--- config.mk ---
export PLATFORM = ihp-sg13g2
export DESIGN_NAME = pulse_train_arbiter_flat
export DESIGN_NICKNAME = d
export VERILOG_FILES = /design/src/rtl/pulse_train_arbiter_if.sv /design/src/rtl/pulse_train_arbiter.sv /design/src/flat_wrapper.sv
export SDC_FILE = /design/constraint.sdc
export NUM_CORES = 1
export LEC_CHECK = 0
export BUFFER_PORTS_ARGS = -buffer_cell sg13g2_buf_2
export CORE_MARGIN = 18
export CORE_UTILIZATION = 55
export CTS_BUF_LIST = sg13g2_buf_8
export CTS_CLUSTER_DIAMETER = 200
export CTS_CLUSTER_SIZE = 8
export DETAILED_ROUTE_END_ITERATION = 8
export PLACE_DENSITY = 0.85
export SYNTH_ARGS = -nofsm -noshare
export SYNTH_HDL_FRONTEND = slang
export SYNTH_SLANG_ARGS = --single-unit
--- constraint.sdc ---
create_clock -name clock -period 1.1 [get_ports clock]
set_input_delay 0.165 -clock clock [delete_from_list [all_inputs] [get_ports clock]]
set_output_delay 0.165 -clock clock [all_outputs]
set_load 0.005 [all_outputs]
--- src/rtl/pulse_train_arbiter_if.sv ---
// Request fields and burst status shared between the two requesters and the pulse-train arbiter.
// Requesters drive req/high/low/cnt as levels; the arbiter returns one-cycle gnt/done pulses.
interface pulse_train_arbiter_if #(
    parameter int WIDTH_BITS = 4,
    parameter int COUNT_BITS = 4
);
    logic                  req0;
    logic [WIDTH_BITS-1:0] high0;
    logic [WIDTH_BITS-1:0] low0;
    logic [COUNT_BITS-1:0] cnt0;
    logic                  req1;
    logic [WIDTH_BITS-1:0] high1;
    logic [WIDTH_BITS-1:0] low1;
    logic [COUNT_BITS-1:0] cnt1;
    logic [1:0]            gnt;
    logic [1:0]            done;
    logic                  owner;
    logic                  busy;
    logic                  signal;

    modport master (
        output req0, high0, low0, cnt0,
        output req1, high1, low1, cnt1,
        input  gnt, done, owner, busy, signal
    );

    modport slave (
        input  req0, high0, low0, cnt0,
        input  req1, high1, low1, cnt1,
        output gnt, done, owner, busy, signal
    );
endinterface

--- src/rtl/pulse_train_arbiter.sv ---
// Round-robin shares one registered pulse-train line between two requesters; signal rises on the grant edge.
// Requests are levels sampled only in IDLE; anything arriving mid-burst waits for the next IDLE cycle.
module pulse_train_arbiter #(
    parameter int WIDTH_BITS = 4,
    parameter int COUNT_BITS = 4
) (
    input  logic                  clock,
    input  logic                  reset,
    pulse_train_arbiter_if.slave  bus
);
    typedef enum logic [1:0] {IDLE, HIGH, LOW, DONE} state_t;

    state_t                state_q, state_d;
    logic [WIDTH_BITS-1:0] h_q, h_d, l_q, l_d, ph_q, ph_d;
    logic [COUNT_BITS-1:0] n_q, n_d, pc_q, pc_d;
    logic                  owner_q, owner_d, rr_last_q, rr_last_d;
    logic [1:0]            gnt_q, gnt_d, done_q, done_d;
    logic                  busy_q, busy_d, signal_q, signal_d;
    logic                  win;

    // A zero field still yields one cycle / one pulse.
    function automatic logic [WIDTH_BITS-1:0] nz_w(input logic [WIDTH_BITS-1:0] v);
        return (v == '0) ? WIDTH_BITS'(1) : v;
    endfunction

    function automatic logic [COUNT_BITS-1:0] nz_c(input logic [COUNT_BITS-1:0] v);
        return (v == '0) ? COUNT_BITS'(1) : v;
    endfunction

    assign win = (bus.req0 & bus.req1) ? ~rr_last_q : bus.req1;

    always_comb begin
        state_d   = state_q;
        h_d       = h_q;
        l_d       = l_q;
        n_d       = n_q;
        ph_d      = ph_q;
        pc_d      = pc_q;
        owner_d   = owner_q;
        rr_last_d = rr_last_q;
        gnt_d     = 2'b00;
        done_d    = 2'b00;
        busy_d    = busy_q;
        signal_d  = signal_q;
        case (state_q)
            IDLE: begin
                busy_d   = 1'b0;
                signal_d = 1'b0;
                if (bus.req0 | bus.req1) begin
                    h_d       = nz_w(win ? bus.high1 : bus.high0);
                    l_d       = nz_w(win ? bus.low1  : bus.low0);
                    n_d       = nz_c(win ? bus.cnt1  : bus.cnt0);
                    owner_d   = win;
                    rr_last_d = win;
                    gnt_d     = win ? 2'b10 : 2'b01;
                    busy_d    = 1'b1;
                    signal_d  = 1'b1;
                    ph_d      = WIDTH_BITS'(1);
                    pc_d      = COUNT_BITS'(1);
                    state_d   = HIGH;
                end
            end
            HIGH: begin
                // Counters run 1..limit so an all-ones field never wraps.
                if (ph_q == h_q) begin
                    state_d  = LOW;
                    signal_d = 1'b0;
                    ph_d     = WIDTH_BITS'(1);
                end else begin
                    ph_d = ph_q + 1'b1;
                end
            end
            LOW: begin
                if (ph_q == l_q) begin
                    ph_d = WIDTH_BITS'(1);
                    if (pc_q == n_q) begin
                        state_d = DONE;
                        done_d  = owner_q ? 2'b10 : 2'b01;
                    end else begin
                        pc_d     = pc_q + 1'b1;
                        state_d  = HIGH;
                        signal_d = 1'b1;
                    end
                end else begin
                    ph_d = ph_q + 1'b1;
                end
            end
            DONE: begin
                state_d  = IDLE;
                busy_d   = 1'b0;
                signal_d = 1'b0;
            end
            default: state_d = IDLE;
        endcase
    end

    always_ff @(posedge clock) begin
        if (reset) begin
            state_q   <= IDLE;
            h_q       <= WIDTH_BITS'(1);
            l_q       <= WIDTH_BITS'(1);
            n_q       <= COUNT_BITS'(1);
            ph_q      <= WIDTH_BITS'(1);
            pc_q      <= COUNT_BITS'(1);
            owner_q   <= 1'b0;
            rr_last_q <= 1'b1;
            gnt_q     <= 2'b00;
            done_q    <= 2'b00;
            busy_q    <= 1'b0;
            signal_q  <= 1'b0;
        end else begin
            state_q   <= state_d;
            h_q       <= h_d;
            l_q       <= l_d;
            n_q       <= n_d;
            ph_q      <= ph_d;
            pc_q      <= pc_d;
            owner_q   <= owner_d;
            rr_last_q <= rr_last_d;
            gnt_q     <= gnt_d;
            done_q    <= done_d;
            busy_q    <= busy_d;
            signal_q  <= signal_d;
        end
    end

    assign bus.gnt    = gnt_q;
    assign bus.done   = done_q;
    assign bus.owner  = owner_q;
    assign bus.busy   = busy_q;
    assign bus.signal = signal_q;
endmodule
--- src/flat_wrapper.sv ---
// flat-port wrapper written by rule: the top's interface ports become plain ports
module pulse_train_arbiter_flat 
#(
    parameter int WIDTH_BITS = 4,
    parameter int COUNT_BITS = 4
)
  (clock, reset, bus_req0, bus_high0, bus_low0, bus_cnt0, bus_req1, bus_high1, bus_low1, bus_cnt1, bus_gnt, bus_done, bus_owner, bus_busy, bus_signal);
  pulse_train_arbiter_if #(.WIDTH_BITS(WIDTH_BITS), .COUNT_BITS(COUNT_BITS)) bus_i ();
  input  logic clock;
  input  logic reset;
  input wire logic [$bits(bus_i.req0)-1:0] bus_req0;
  input wire logic [$bits(bus_i.high0)-1:0] bus_high0;
  input wire logic [$bits(bus_i.low0)-1:0] bus_low0;
  input wire logic [$bits(bus_i.cnt0)-1:0] bus_cnt0;
  input wire logic [$bits(bus_i.req1)-1:0] bus_req1;
  input wire logic [$bits(bus_i.high1)-1:0] bus_high1;
  input wire logic [$bits(bus_i.low1)-1:0] bus_low1;
  input wire logic [$bits(bus_i.cnt1)-1:0] bus_cnt1;
  output wire logic [$bits(bus_i.gnt)-1:0] bus_gnt;
  output wire logic [$bits(bus_i.done)-1:0] bus_done;
  output wire logic [$bits(bus_i.owner)-1:0] bus_owner;
  output wire logic [$bits(bus_i.busy)-1:0] bus_busy;
  output wire logic [$bits(bus_i.signal)-1:0] bus_signal;
  assign bus_i.req0 = bus_req0;
  assign bus_i.high0 = bus_high0;
  assign bus_i.low0 = bus_low0;
  assign bus_i.cnt0 = bus_cnt0;
  assign bus_i.req1 = bus_req1;
  assign bus_i.high1 = bus_high1;
  assign bus_i.low1 = bus_low1;
  assign bus_i.cnt1 = bus_cnt1;
  assign bus_gnt = bus_i.gnt;
  assign bus_done = bus_i.done;
  assign bus_owner = bus_i.owner;
  assign bus_busy = bus_i.busy;
  assign bus_signal = bus_i.signal;
  pulse_train_arbiter #(.WIDTH_BITS(WIDTH_BITS), .COUNT_BITS(COUNT_BITS)) u_core (.clock(clock), .reset(reset), .bus(bus_i));
endmodule
==> results of run 1 <==
worst max-delay path, delay by kind of cell (launching register included):
family	cells	cell delay (ns)
AO/OA/AOI/OAI	2	0.23
XOR/XNOR	1	0.13
flip-flops	1	0.19
AND/OR/NAND/NOR	2	0.37
path summary, 6_finish.rpt:
check                                         to  slack (ns)  cells past startpoint       startpoint
worst max register to register    u_core.pc_q[0]        0.06                      5    u_core.l_q[3]
worst min register to register   u_core.bus.busy        0.30                      2  u_core.bus.busy
worst max-delay path              u_core.pc_q[0]        0.06                      5    u_core.l_q[3]
worst min-delay path            u_core.bus.owner        0.18                      2            reset
metal layers:
metal   vias up  global-route usage  wire (µm)  share of wire
Metal1      825                   -          -              -
Metal2      674               0.176       3030           0.51
Metal3       46               0.112       2620           0.44
Metal4        0             0.00749        305          0.051
Metal5        -                   0          0              0
flip-flops by register name, indices dropped and copies added, names as in the netlist:
| signal | flops |
|---|---|
| u_core.bus.busy | 1 |
| u_core.h_q | 4 |
| u_core.state_q | 2 |
| u_core.bus.owner | 1 |
| u_core.bus.signal | 1 |
| u_core.bus.done | 2 |
| u_core.n_q | 4 |
| u_core.bus.gnt | 2 |
| u_core.rr_last_q | 1 |
| u_core.l_q | 4 |
| u_core.ph_q | 4 |
| u_core.pc_q | 4 |
layout by cell type (no fill, tap or decap), drive strengths merged:
cell and n:
nand4 7, and3 2, nand3b 3, and4 1, nor3 12, nor4 3
nor2b 3, xor2 1, xnor2 13, o21ai 10, nand2b 4, tiehi 30
inv 8, and2 4, nand2 8, buf 64, nor2 37, a21oi 13
a21o 1, nand3 4, mux2 15, a22oi 4, dfrbpq 30
through the flow:
stage          setup slack, ns  total power [mW]  setup TNS [ns]  utilization
4_1_cts                0.00952              4.20               0        0.732
3_3_place_gp            0.0589              3.21               0        0.691
5_1_grt                -0.0349              4.51          -0.116        0.741
2_1_floorplan           0.0653              2.89               0            -
3_5_place_dp            0.0305              3.27               0        0.691
6_report                0.0558              4.28               0        0.741
layout make-up:
type | instances | area [µm²] | share of cell area
clock buffer | 9 | 212 | 0.0536
clock inverter | 2 | 10.9 | 0.00275
inverter | 6 | 32.7 | 0.00825
multi-input combinational | 145 | 1530 | 0.386
sequential | 30 | 1480 | 0.373
tie | 30 | 218 | 0.0550
timing repair buffer | 55 | 479 | 0.121
report_power, final:
part,switching (mW),internal [mW],total (mW)
logic,0.720,0.585,1.31
clock network,0.308,0.604,0.912
registers,0.174,1.89,2.07
total,1.20,3.08,4.28
repair_timing:
action / CTS / global route
resized for setup: 0 / 8
hold buffers: 0 / 0
endpoints found under the setup margin: 0 / 20
setup buffers: 0 / 2
kinds of logic after synthesis:
family / count (synthesis)
other: 1
buffers and inverters: 12
and+or+nand+nor: 88
xor gates and xnor gates: 14
DFF: 30
muxes: 15
AOI/OAI and AO/OA: 28
==> results.txt, run 1 <==
The number of max-slew violations in the final report came out at 0. By count the netlist is led by sg13g2_nor2_1 (36), sg13g2_dfrbpq_1 (30), sg13g2_mux2_1 (15), sg13g2_a21oi_1 (13), sg13g2_xnor2_1 (13). The mux share of post-synthesis cell area came out at 0.0886. The core area is 0.00534 mm².

The nature of the critical path startpoint is a flip-flop. The number of different library cells in the post-synthesis netlist is 28. The number of max-fanout violations in the final report came out at 0. The worst-case clock skew came out at 0.00262 ns. The flow inserted 0 tap cells. The number of design-rule violations left by the first detailed-router iteration is 117. The floorplan die area came out at 0.0123 mm².

The number of design rule violations left after detail routing is 0. The measured slew at the worst slew-check pin is 0.189 ns. Along the worst path, the maximum fanout reaches 4. By area the synthesized netlist is led by sg13g2_dfrbpq_1 (48%), sg13g2_mux2_1 (8.9%), sg13g2_nor2_1 (8.5%). The number of placed cells counting well taps came out at 264. The overall die width is 111 µm. At the worst endpoint, the required time is 1.14 ns. The fraction of the cycle the final worst path needs came out at 0.949.

The count of nets after finishing is 305. The half-perimeter wire length after placement is 4.57 mm. Data arrives at the worst endpoint at 1.08 ns.

The count of cells in the finished layout, fillers not included, comes to 277. The remaining antenna violation count after routing came out at 0. In this run the worst hold path is classified as primary input to flip-flop.

The worst stage delay on the critical path is 0.24 ns. The number of antenna violations at the first check in global routing came out at 0. The signal on the critical path passes through xnor2_1, and4_2, a21oi_1, nand2b_1, a22oi_1. The critical path class is flip-flop to flip-flop. Dividing the detail-routed wire length by the instance count gives 21.5 µm. The synthesized cell area is 0.00307 mm². The main flop type after synthesis is sg13g2_dfrbpq_1. The cell sitting at the root of the clock tree is a sg13g2_buf_8. In this run the mean area of a mapped cell was 16.3 µm². The clock passes through at most 2 buffers. The number of warning messages in the yosys log came out at 1. The xor/xnor share of the synthesized area came out at 0.0662. In this run the count of I/O pins placed on the die edge is 35.

Once layout is done, the placed cells without fillers occupy 0.00396 mm². The number of maximum-capacitance violations is 0. The clock latency on the worst-skew pair came out at 0.16 ns. The leakage power of the design came out at 109 nW. The combinational family with the most area after synthesis is simple AND/OR/NAND/NOR gates. The area fraction of the dominant cell type after synthesis is 0.478. For this block, the via count after detailed routing is 1545. The number of antenna repair diodes came out at 0. The clock drives 30 sinks. Entering global routing, the biggest net connects 9 pins. Setup violations remaining at the end of the flow were counted as 0. The cell type with the highest aggregate area in the netlist is sg13g2_dfrbpq_1.

The worst-case IR drop observed on VDD is 8.40 mV. The number of filler cells placed in the layout is 257. The die is 111 µm tall. The worst hold margin came out at 0.176 ns. The run finished with clean final reports. The fraction of the mapped netlist area in compound gates was 0.0862. For this run, the total global-route usage over all layers was measured as 0.0716. The power density relative to cell area came out at 1080 mW/mm². The per-cell via count in the routed design came out at 5.58.

In this run the tightest slew margin relative to its limit is 0.924. The post-synthesis to final-layout area growth is 28.8%. The share of final-layout standard cells stronger than drive strength 1 came out at 0.202. The number of storage elements in the synthesis netlist is 30. The number of iterations in the first detailed-routing pass came out at 4. The floorplan has 19 rows.

Setup repair after global routing could not meet its margin everywhere. The sequential cell area fraction in the yosys report is 0.478. The count of port buffers added during placement is 34. The post-placement cell area is 0.00369 mm². TritonCTS built the clock tree.

The routed design could run at a clock period as short as 1.04 ns. The H-tree generated during clock tree synthesis spans 3 levels. Counting every instance in the synthesized netlist gives 188.

After global routing the overflow that remains totals 0. For this block, the routed nets add up to 5.96 mm of wire. The most common cell in the netlist is sg13g2_nor2_1. Based on the critical path, the design can be clocked at up to 0.958 GHz. The post-synthesis share of cell area spent on and, or, nand and nor gates came out at 0.250. At the end of routability-driven placement, the weighted congestion stood at 0.541. The clock-pin slew of the registers on the worst-case setup and hold paths is 0.03 ns. The final hold violation count is 0. The cell with the largest stage delay on the worst path is sg13g2_and4_2.

The starting utilization of the core area is 0.575. The global-route wire length before repair is 9.62 mm. The worst setup path is captured at a flip-flop. The via count of the first global-routing pass is 1631. The number of buffers created by CTS came out at 9.
Power figures use the tool's default switching activity.
==> run 2, diff against run 1 <==
--- a/config.mk
+++ b/config.mk
@@ -6,6 +6,7 @@
 export NUM_CORES = 1
 export LEC_CHECK = 0
 export BUFFER_PORTS_ARGS = -buffer_cell sg13g2_buf_2
+export CORE_ASPECT_RATIO = 0.75
 export CORE_MARGIN = 18
 export CORE_UTILIZATION = 55
 export CTS_BUF_LIST = sg13g2_buf_8
==> run 2 against run 1 <==
Against the previous run:
- worst hold slack improved by 0.0030 ns
- non-clock buffer count increased by 2
- count of clock-buffer cells in the layout did not move
- clock power barely moved
- fmax decreased by 1.9%
- first-iteration DRC count shrank 62%
- flip-flop and latch count unchanged
- critical path type unchanged
- highest routed layer unchanged
==> results.txt, run 2 (synthesis results as in run 1) <==
The routed wire length came out at 5.93 mm (-0.45%). The sequential share of power is 0.475 (-0.007). The reported net switching power was 1.21 mW (+0.83%). The power density relative to cell area is 1090 mW/mm² (+0.42%). The maximum count of clock buffers along a single path was 2 (unchanged). In the layout the commonest cells are sg13g2_buf_2 (39), sg13g2_nor2_1 (35), sg13g2_tiehi (30).

The internal power summed over all cells is 3.13 mW (+1.7%). The global-route wire length before repair is 9.60 mm (-0.23%). The upper clock frequency limit came out at 0.939 GHz (-1.9%). The clock-pin slew of the registers on the worst-case setup and hold paths is 0.02 ns (about the same). The number of antenna violations at the first check in global routing came out at 0 (unchanged). The register-to-register path setup slack is 0.04 ns (-0.02 ns). The inserted tap cell count is 0 (unchanged). The share of final-layout standard cells stronger than drive strength 1 is 0.233 (+0.0308). The worst setup path is launched from a flip-flop. The cell type group with the largest total delay on the critical path is simple AND/OR/NAND/NOR gates. The worst-case clock skew is 0.00202 ns (-0.000597 ns). The final hold violation count came out at 0 (unchanged). The final count of negative-setup-slack endpoints came out at 0 (unchanged). The post-route non-filler standard cell count was 279 (+0.72%). By startpoint and endpoint, the worst setup path is classified as flip-flop to flip-flop. The arrival time of data at the critical path endpoint came out at 1.10 ns (+0.02 ns). The worst hold path terminates at u_core.bus.busy.

The number of placed cells counting well taps is 266 (+0.76%). The number of max-fanout violations in the final report is 0 (unchanged). The minimum period implied by the final worst setup slack came out at 1.06 ns (+0.0207 ns). The number of max-slew violations in the final report was 0 (unchanged).

The worst setup path is captured at a flip-flop. The overall die width is 122 µm (+10%). The worst hold margin is 0.179 ns (+0.00298 ns). On the critical path, the stage with the largest delay is an instance of sg13g2_and4_2. The required time at the worst-slack endpoint was 1.13 ns (about the same). The row count came out at 16 (-3). The share of total power consumed by net switching came out at 0.279 (-0.00166). The post-synthesis to final-layout area growth is 30.1%. The half-perimeter wire length after placement came to 4.53 mm (-0.85%). The via count of the first global-routing pass is 1634 (+0.18%). The sum of negative setup slack is 0 ns (unchanged).

The hold path depth came out at 2 (unchanged). The worst stage delay on the critical path came out at 0.24 ns (about the same). The run finished with clean final reports. The TritonCTS clock tree is done.

The startpoint identified for the worst register-to-register timing path is u_core.l_q[2]. The hold buffer count at cts is 0 (unchanged). The largest net degree at the start of global routing was 9 (unchanged). The clock latency on the worst-skew pair is 0.17 ns (about the same).

The global route total overflow is 0 (unchanged). In this run the worst hold path is classified as primary input to flip-flop. The peak supply drop is 15.3 mV (+82%). The number of maximum-capacitance violations came out at 0 (unchanged). The clock sink total was 30 (unchanged). The normalized max-slew margin is 0.924 (about the same). The endpoint identified for the worst register-to-register timing path is u_core.pc_q[3].

The core area came out at 0.00520 mm² (-2.8%). The total global routing track utilization is 0.0728 (+0.00121). The depth of the CTS H-tree came out at 3 (unchanged). Setup repair after global routing could not meet its margin everywhere. Clock tree synthesis selected as its root buffer the cell sg13g2_buf_8. The total power came out at 4.34 mW (+1.4%). The routed length per instance came out at 21.3 µm (-1.2%). The per-cell via count in the routed design is 5.59 (+0.18%). The fraction of power consumed by the clock network came out at 0.210 (-0.003).

The number of buffers created by CTS is 9 (unchanged). The number of iterations in the first detailed-routing pass came out at 4 (unchanged). The starting utilization of the core area came out at 0.591 (+0.0163).

The remaining antenna violation count after routing is 0 (unchanged). The leakage power of the design is 102 nW (-6.6%). Walking the worst path, the cells encountered are xnor2_1, and4_2, and3_2, nand4_1, a22oi_1. The highest fanout seen on the critical path is 5 (+1). The routability congestion estimate from global placement is 0.562 (+3.8%).

The fraction of the cycle the final worst path needs is 0.968 (+0.0188). The number of antenna repair diodes came to 0 (unchanged). The measured slew at the worst slew-check pin came out at 0.191 ns (+0.00189 ns). The count of nets after finishing was 307 (+0.66%). The combinational share of power is 0.315 (+0.010). The count of port buffers added during placement is 34 (unchanged).

The floorplan die area is 0.0123 mm² (+0.45%). The buffer and inverter count on the worst path is 0 (unchanged). The number of I/O pins is 35 (unchanged). The start point of the worst min-delay path is reset.

The via count of the routed design is 1559 (+0.91%). The library cell used most frequently in the layout, excluding fill and tap cells, is sg13g2_buf_2. The worst reg2reg path depth came out at 5 (unchanged).

The die height was 101 µm (-9.0%). The number of design-rule violations left by the first detailed-router iteration is 44 (-62%). The number of design rule violations left after detail routing came out at 0 (unchanged).
## run 2: layout make-up
cell class | count | area, µm²
flip-flops and latches | 30 | 1480
multi-input cells | 145 | 1530
inverters | 6 | 32.7
repair buffers | 57 | 508
tie cells | 30 | 218
clock buffers | 9 | 212
clock inverters | 2 | 10.9
fillers | 221 | 1200
## run 2: metrics by stage
step	util	area [µm²]	setup slack, ns
finish	0.769	4000	0.0351
global route	0.769	4000	-0.0452
CTS	0.758	3940	0.000636
detailed placement	0.715	3720	0.0263
global placement	0.715	3720	0.0551
floorplan	-	3280	0.0653
## run 2: how the worst max path moves through the flow
stage	from	end	slack, ns	depth (start not counted)
after floorplan	u_core.ph_q[1]	u_core.pc_q[3]	0.07	5
after global placement	u_core.ph_q[1]	u_core.pc_q[3]	0.06	5
after detailed placement	u_core.ph_q[3]	u_core.pc_q[3]	0.03	5
after CTS	u_core.state_q[0]	u_core.l_q[3]	0.0006	5
after global routing	u_core.l_q[0]	u_core.ph_q[0]	-0.05	5
final	u_core.l_q[2]	u_core.pc_q[3]	0.04	5
## run 2: power groups by stage
stage	sequential, mW	clock [mW]	combinational, mW
detailed placement	2.05	0	1.25
floorplan	2.02	0	0.871
CTS	2.05	0.926	1.28
global route	2.09	0.972	1.52
finish	2.06	0.913	1.37
global placement	2.04	0	1.24
## run 2: timing repair
action	in CTS	in global routing
setup endpoints to repair	1	20
setup buffers	0	2
gates resized for setup	1	12
pin swaps	2	13
## run 2: per-layer routing
| metal | up-vias | track usage | wire length, µm |
|---|---|---|---|
| Metal2 | 710 | 0.165 | 2780 |
| Metal1 | 825 | - | - |
| Metal3 | 24 | 0.130 | 3040 |
| Metal5 | - | 0 | 0 |
| Metal4 | 0 | 0.000396 | 111 |
==> run 3, diff against run 2 <==
--- a/config.mk
+++ b/config.mk
@@ -5,7 +5,7 @@
 export SDC_FILE = /design/constraint.sdc
 export NUM_CORES = 1
 export LEC_CHECK = 0
-export BUFFER_PORTS_ARGS = -buffer_cell sg13g2_buf_2
+export BUFFER_PORTS_ARGS = -buffer_cell sg13g2_buf_4
 export CORE_ASPECT_RATIO = 0.75
 export CORE_MARGIN = 18
 export CORE_UTILIZATION = 55
==> constraint.sdc (replaced) <==
create_clock -name clock -period 1.3 [get_ports clock]
set_input_delay 0.195 -clock clock [delete_from_list [all_inputs] [get_ports clock]]
set_output_delay 0.195 -clock clock [all_outputs]
set_load 0.005 [all_outputs]
==> run 3 against run 2 <==
Against the previous run:
- via count shrank 3.3%
- routed wire length shrank 1.3%
- final cell count shrank 3.9%
- clock power shrank 16%
- design area grew 0.95%
- total power shrank 18%
- critical path type unchanged
- largest cell class unchanged
- largest power group unchanged
==> results.txt, run 3 (synthesis results as in run 1) <==
The number of iterations in the first detailed-routing pass came out at 4 (unchanged). The total global routing track utilization came out at 0.0734 (+0.000513). The depth of the CTS H-tree is 3 (unchanged). The remaining antenna violation count after routing is 0 (unchanged). The setup path with the least slack is of type flip-flop to flip-flop. The number of max-slew violations in the final report is 0 (unchanged). The row count came out at 16 (unchanged). The number of buffers created by CTS was 9 (unchanged). The root cell of the clock tree is sg13g2_buf_8. The Metal2 usage came out at 0.163 (-0.00198). The area occupied by registers was 0.00147 mm² (-0.74%). The global route total overflow was 0 (unchanged). The worst-case clock skew was 0.00248 ns (+0.000459 ns). The overall die width is 122 µm (unchanged). The share of final-layout standard cells stronger than drive strength 1 came out at 0.183 (-0.0501). The post-synthesis to final-layout area growth is 31.4%. The slowest stage of the critical path is the sg13g2_dfrbpq_1 cell. The hold path depth was 2 (unchanged). The area of the multi-input gates came out at 0.00151 mm² (-1.8%). The routed length per instance came out at 21.8 µm (+2.8%). The via count of the routed design is 1508 (-3.3%). The maximum count of clock buffers along a single path came to 2 (unchanged).

After global routing, the most crowded layer is Metal2. The arrival time of data at the critical path endpoint came to 1.21 ns (+0.11 ns). The hold buffer count at cts is 0 (unchanged).

The largest net degree at the start of global routing is 9 (unchanged). The die height came out at 101 µm (unchanged). The number of maximum-capacitance violations is 0 (unchanged). The number of buffers inserted by post-CTS setup repair is 0 (unchanged). The clock latency on the worst-skew pair came out at 0.17 ns (about the same).

The sum of negative setup slack is 0 ns (unchanged). The peak supply drop is 6.47 mV (-58%). STA classifies the critical path startpoint as a flip-flop. The per-cell via count in the routed design came to 5.63 (+0.70%). The final count of negative-setup-slack endpoints came out at 0 (unchanged). Walking the worst path, the cells encountered are xnor2_1, and4_2, and3_2, nand4_1, a22oi_1. The worst hold margin came out at 0.170 ns (-0.00894 ns). The number of max-fanout violations in the final report is 0 (unchanged). The tightest min-delay check is of the primary input to flip-flop type. The worst stage delay on the critical path was 0.26 ns (+0.02 ns).

The number of antenna repair diodes is 0 (unchanged). In the layout the commonest cells are sg13g2_nor2_1 (36), sg13g2_buf_4 (34), sg13g2_dfrbpq_1 (30), sg13g2_tiehi (30), sg13g2_mux2_1 (15). The post-CTS resize count came out at 0 (-1). The upper clock frequency limit came out at 0.855 GHz (-9.0%). The worst reg2reg path depth is 5 (unchanged). The routed wire length came out at 5.85 mm (-1.3%). The number of antenna violations at the first check in global routing came out at 0 (unchanged). The number of design-rule violations left by the first detailed-router iteration came to 73 (+66%). The flow ran to the end, and the final reports show no timing, DRC or antenna violations. The final hold violation count is 0 (unchanged).

The floorplan die area is 0.0123 mm² (unchanged). The count of port buffers added during placement is 34 (unchanged). The starting utilization of the core area is 0.591 (unchanged). The core area is 0.00520 mm² (unchanged). The number of filler cells placed in the layout is 222 (+0.45%).

The routability congestion estimate from global placement was 0.553 (-1.6%). The inserted tap cell count came out at 0 (unchanged). TritonCTS built the clock tree.

The clock sink total is 30 (unchanged). The minimum period implied by the final worst setup slack is 1.17 ns (+0.105 ns). The half-perimeter wire length after placement came out at 4.61 mm (+1.7%). The element type at the critical path end is a flip-flop. The global-route Metal3 utilization came out at 0.133 (+0.00359). The most common cell after layout, fill and taps aside is sg13g2_nor2_1. The clock-pin slew of the registers on the worst-case setup and hold paths came out at 0.02 ns (about the same).

The required time at the worst-slack endpoint came out at 1.34 ns (+0.21 ns). Setup repair after global routing left no endpoint under its margin. The highest fanout seen on the critical path came out at 7 (+2). The global-route wire length before repair is 9.63 mm (+0.30%).

The fraction of the cycle the final worst path needs came out at 0.900 (-0.0681). The power density relative to cell area is 883 mW/mm² (-19%). The leakage power of the design is 99.9 nW (-2.1%). The count of nets after finishing came to 296 (-3.6%). The global-route Metal4 utilization came to 0 (-0.000396). The via count of the first global-routing pass came out at 1621 (-0.80%).

The measured slew at the worst slew-check pin came out at 0.283 ns (+0.0917 ns). The number of I/O pins is 35 (unchanged). The normalized max-slew margin came out at 0.887 (-0.0366).

The number of design rule violations left after detail routing came out at 0 (unchanged).
[run 3: changes by cell type in the layout (fill, tap and decap cells not counted), sizes merged]
cell	previous run	this run
buf	66	55
[run 3: cell type report]
class / count / area share
multi-input cells: 145 / 0.374
flip-flops and latches: 30 / 0.364
repair buffers: 46 / 0.145
tie cells: 30 / 0.0540
clock buffers: 9 / 0.0526
inverters: 6 / 0.00809
clock inverters: 2 / 0.00270
[run 3: report_power, final]
part / switching (mW) / internal (mW)
Combinational: 0.556 / 0.488
Sequential: 0.156 / 1.59
Clock: 0.259 / 0.511
Total: 0.971 / 2.59
[run 3: routing by layer]
layer   up-vias  wire length (µm)  part of all wire
Metal3       16              3080              0.53
Metal4        0                83             0.014
Metal1      805                 -                 -
Metal5        -                 0                 0
Metal2      687              2690              0.46
[run 3: worst paths after layout]
path | startpoint | to | slack (ns)
worst min-delay path | reset | u_core.bus.busy | 0.17
worst min register to register | u_core.bus.signal | u_core.bus.signal | 0.32
worst max-delay path | u_core.ph_q[1] | u_core.pc_q[3] | 0.13
worst max register to register | u_core.ph_q[1] | u_core.pc_q[3] | 0.13
[run 3: worst max-delay path, delay by kind of cell, from the launching register on]
kind,cells,cell delay (ns)
flops,1,0.26
compound gates,1,0.10
xor+xnor,1,0.14
simple gates,3,0.55
[run 3: stage by stage]
step | std cells | util | setup WS [ns] | power [mW] | instance area [µm²]
5_1_grt | 268 | 0.777 | 0.0640 | 3.74 | 4040
3_5_place_dp | 257 | 0.734 | 0.154 | 2.77 | 3810
6_report | 268 | 0.777 | 0.130 | 3.56 | 4040
2_1_floorplan | 217 | - | 0.265 | 2.45 | 3280
3_3_place_gp | 257 | 0.734 | 0.162 | 2.74 | 3810
4_1_cts | 268 | 0.777 | 0.148 | 3.56 | 4040
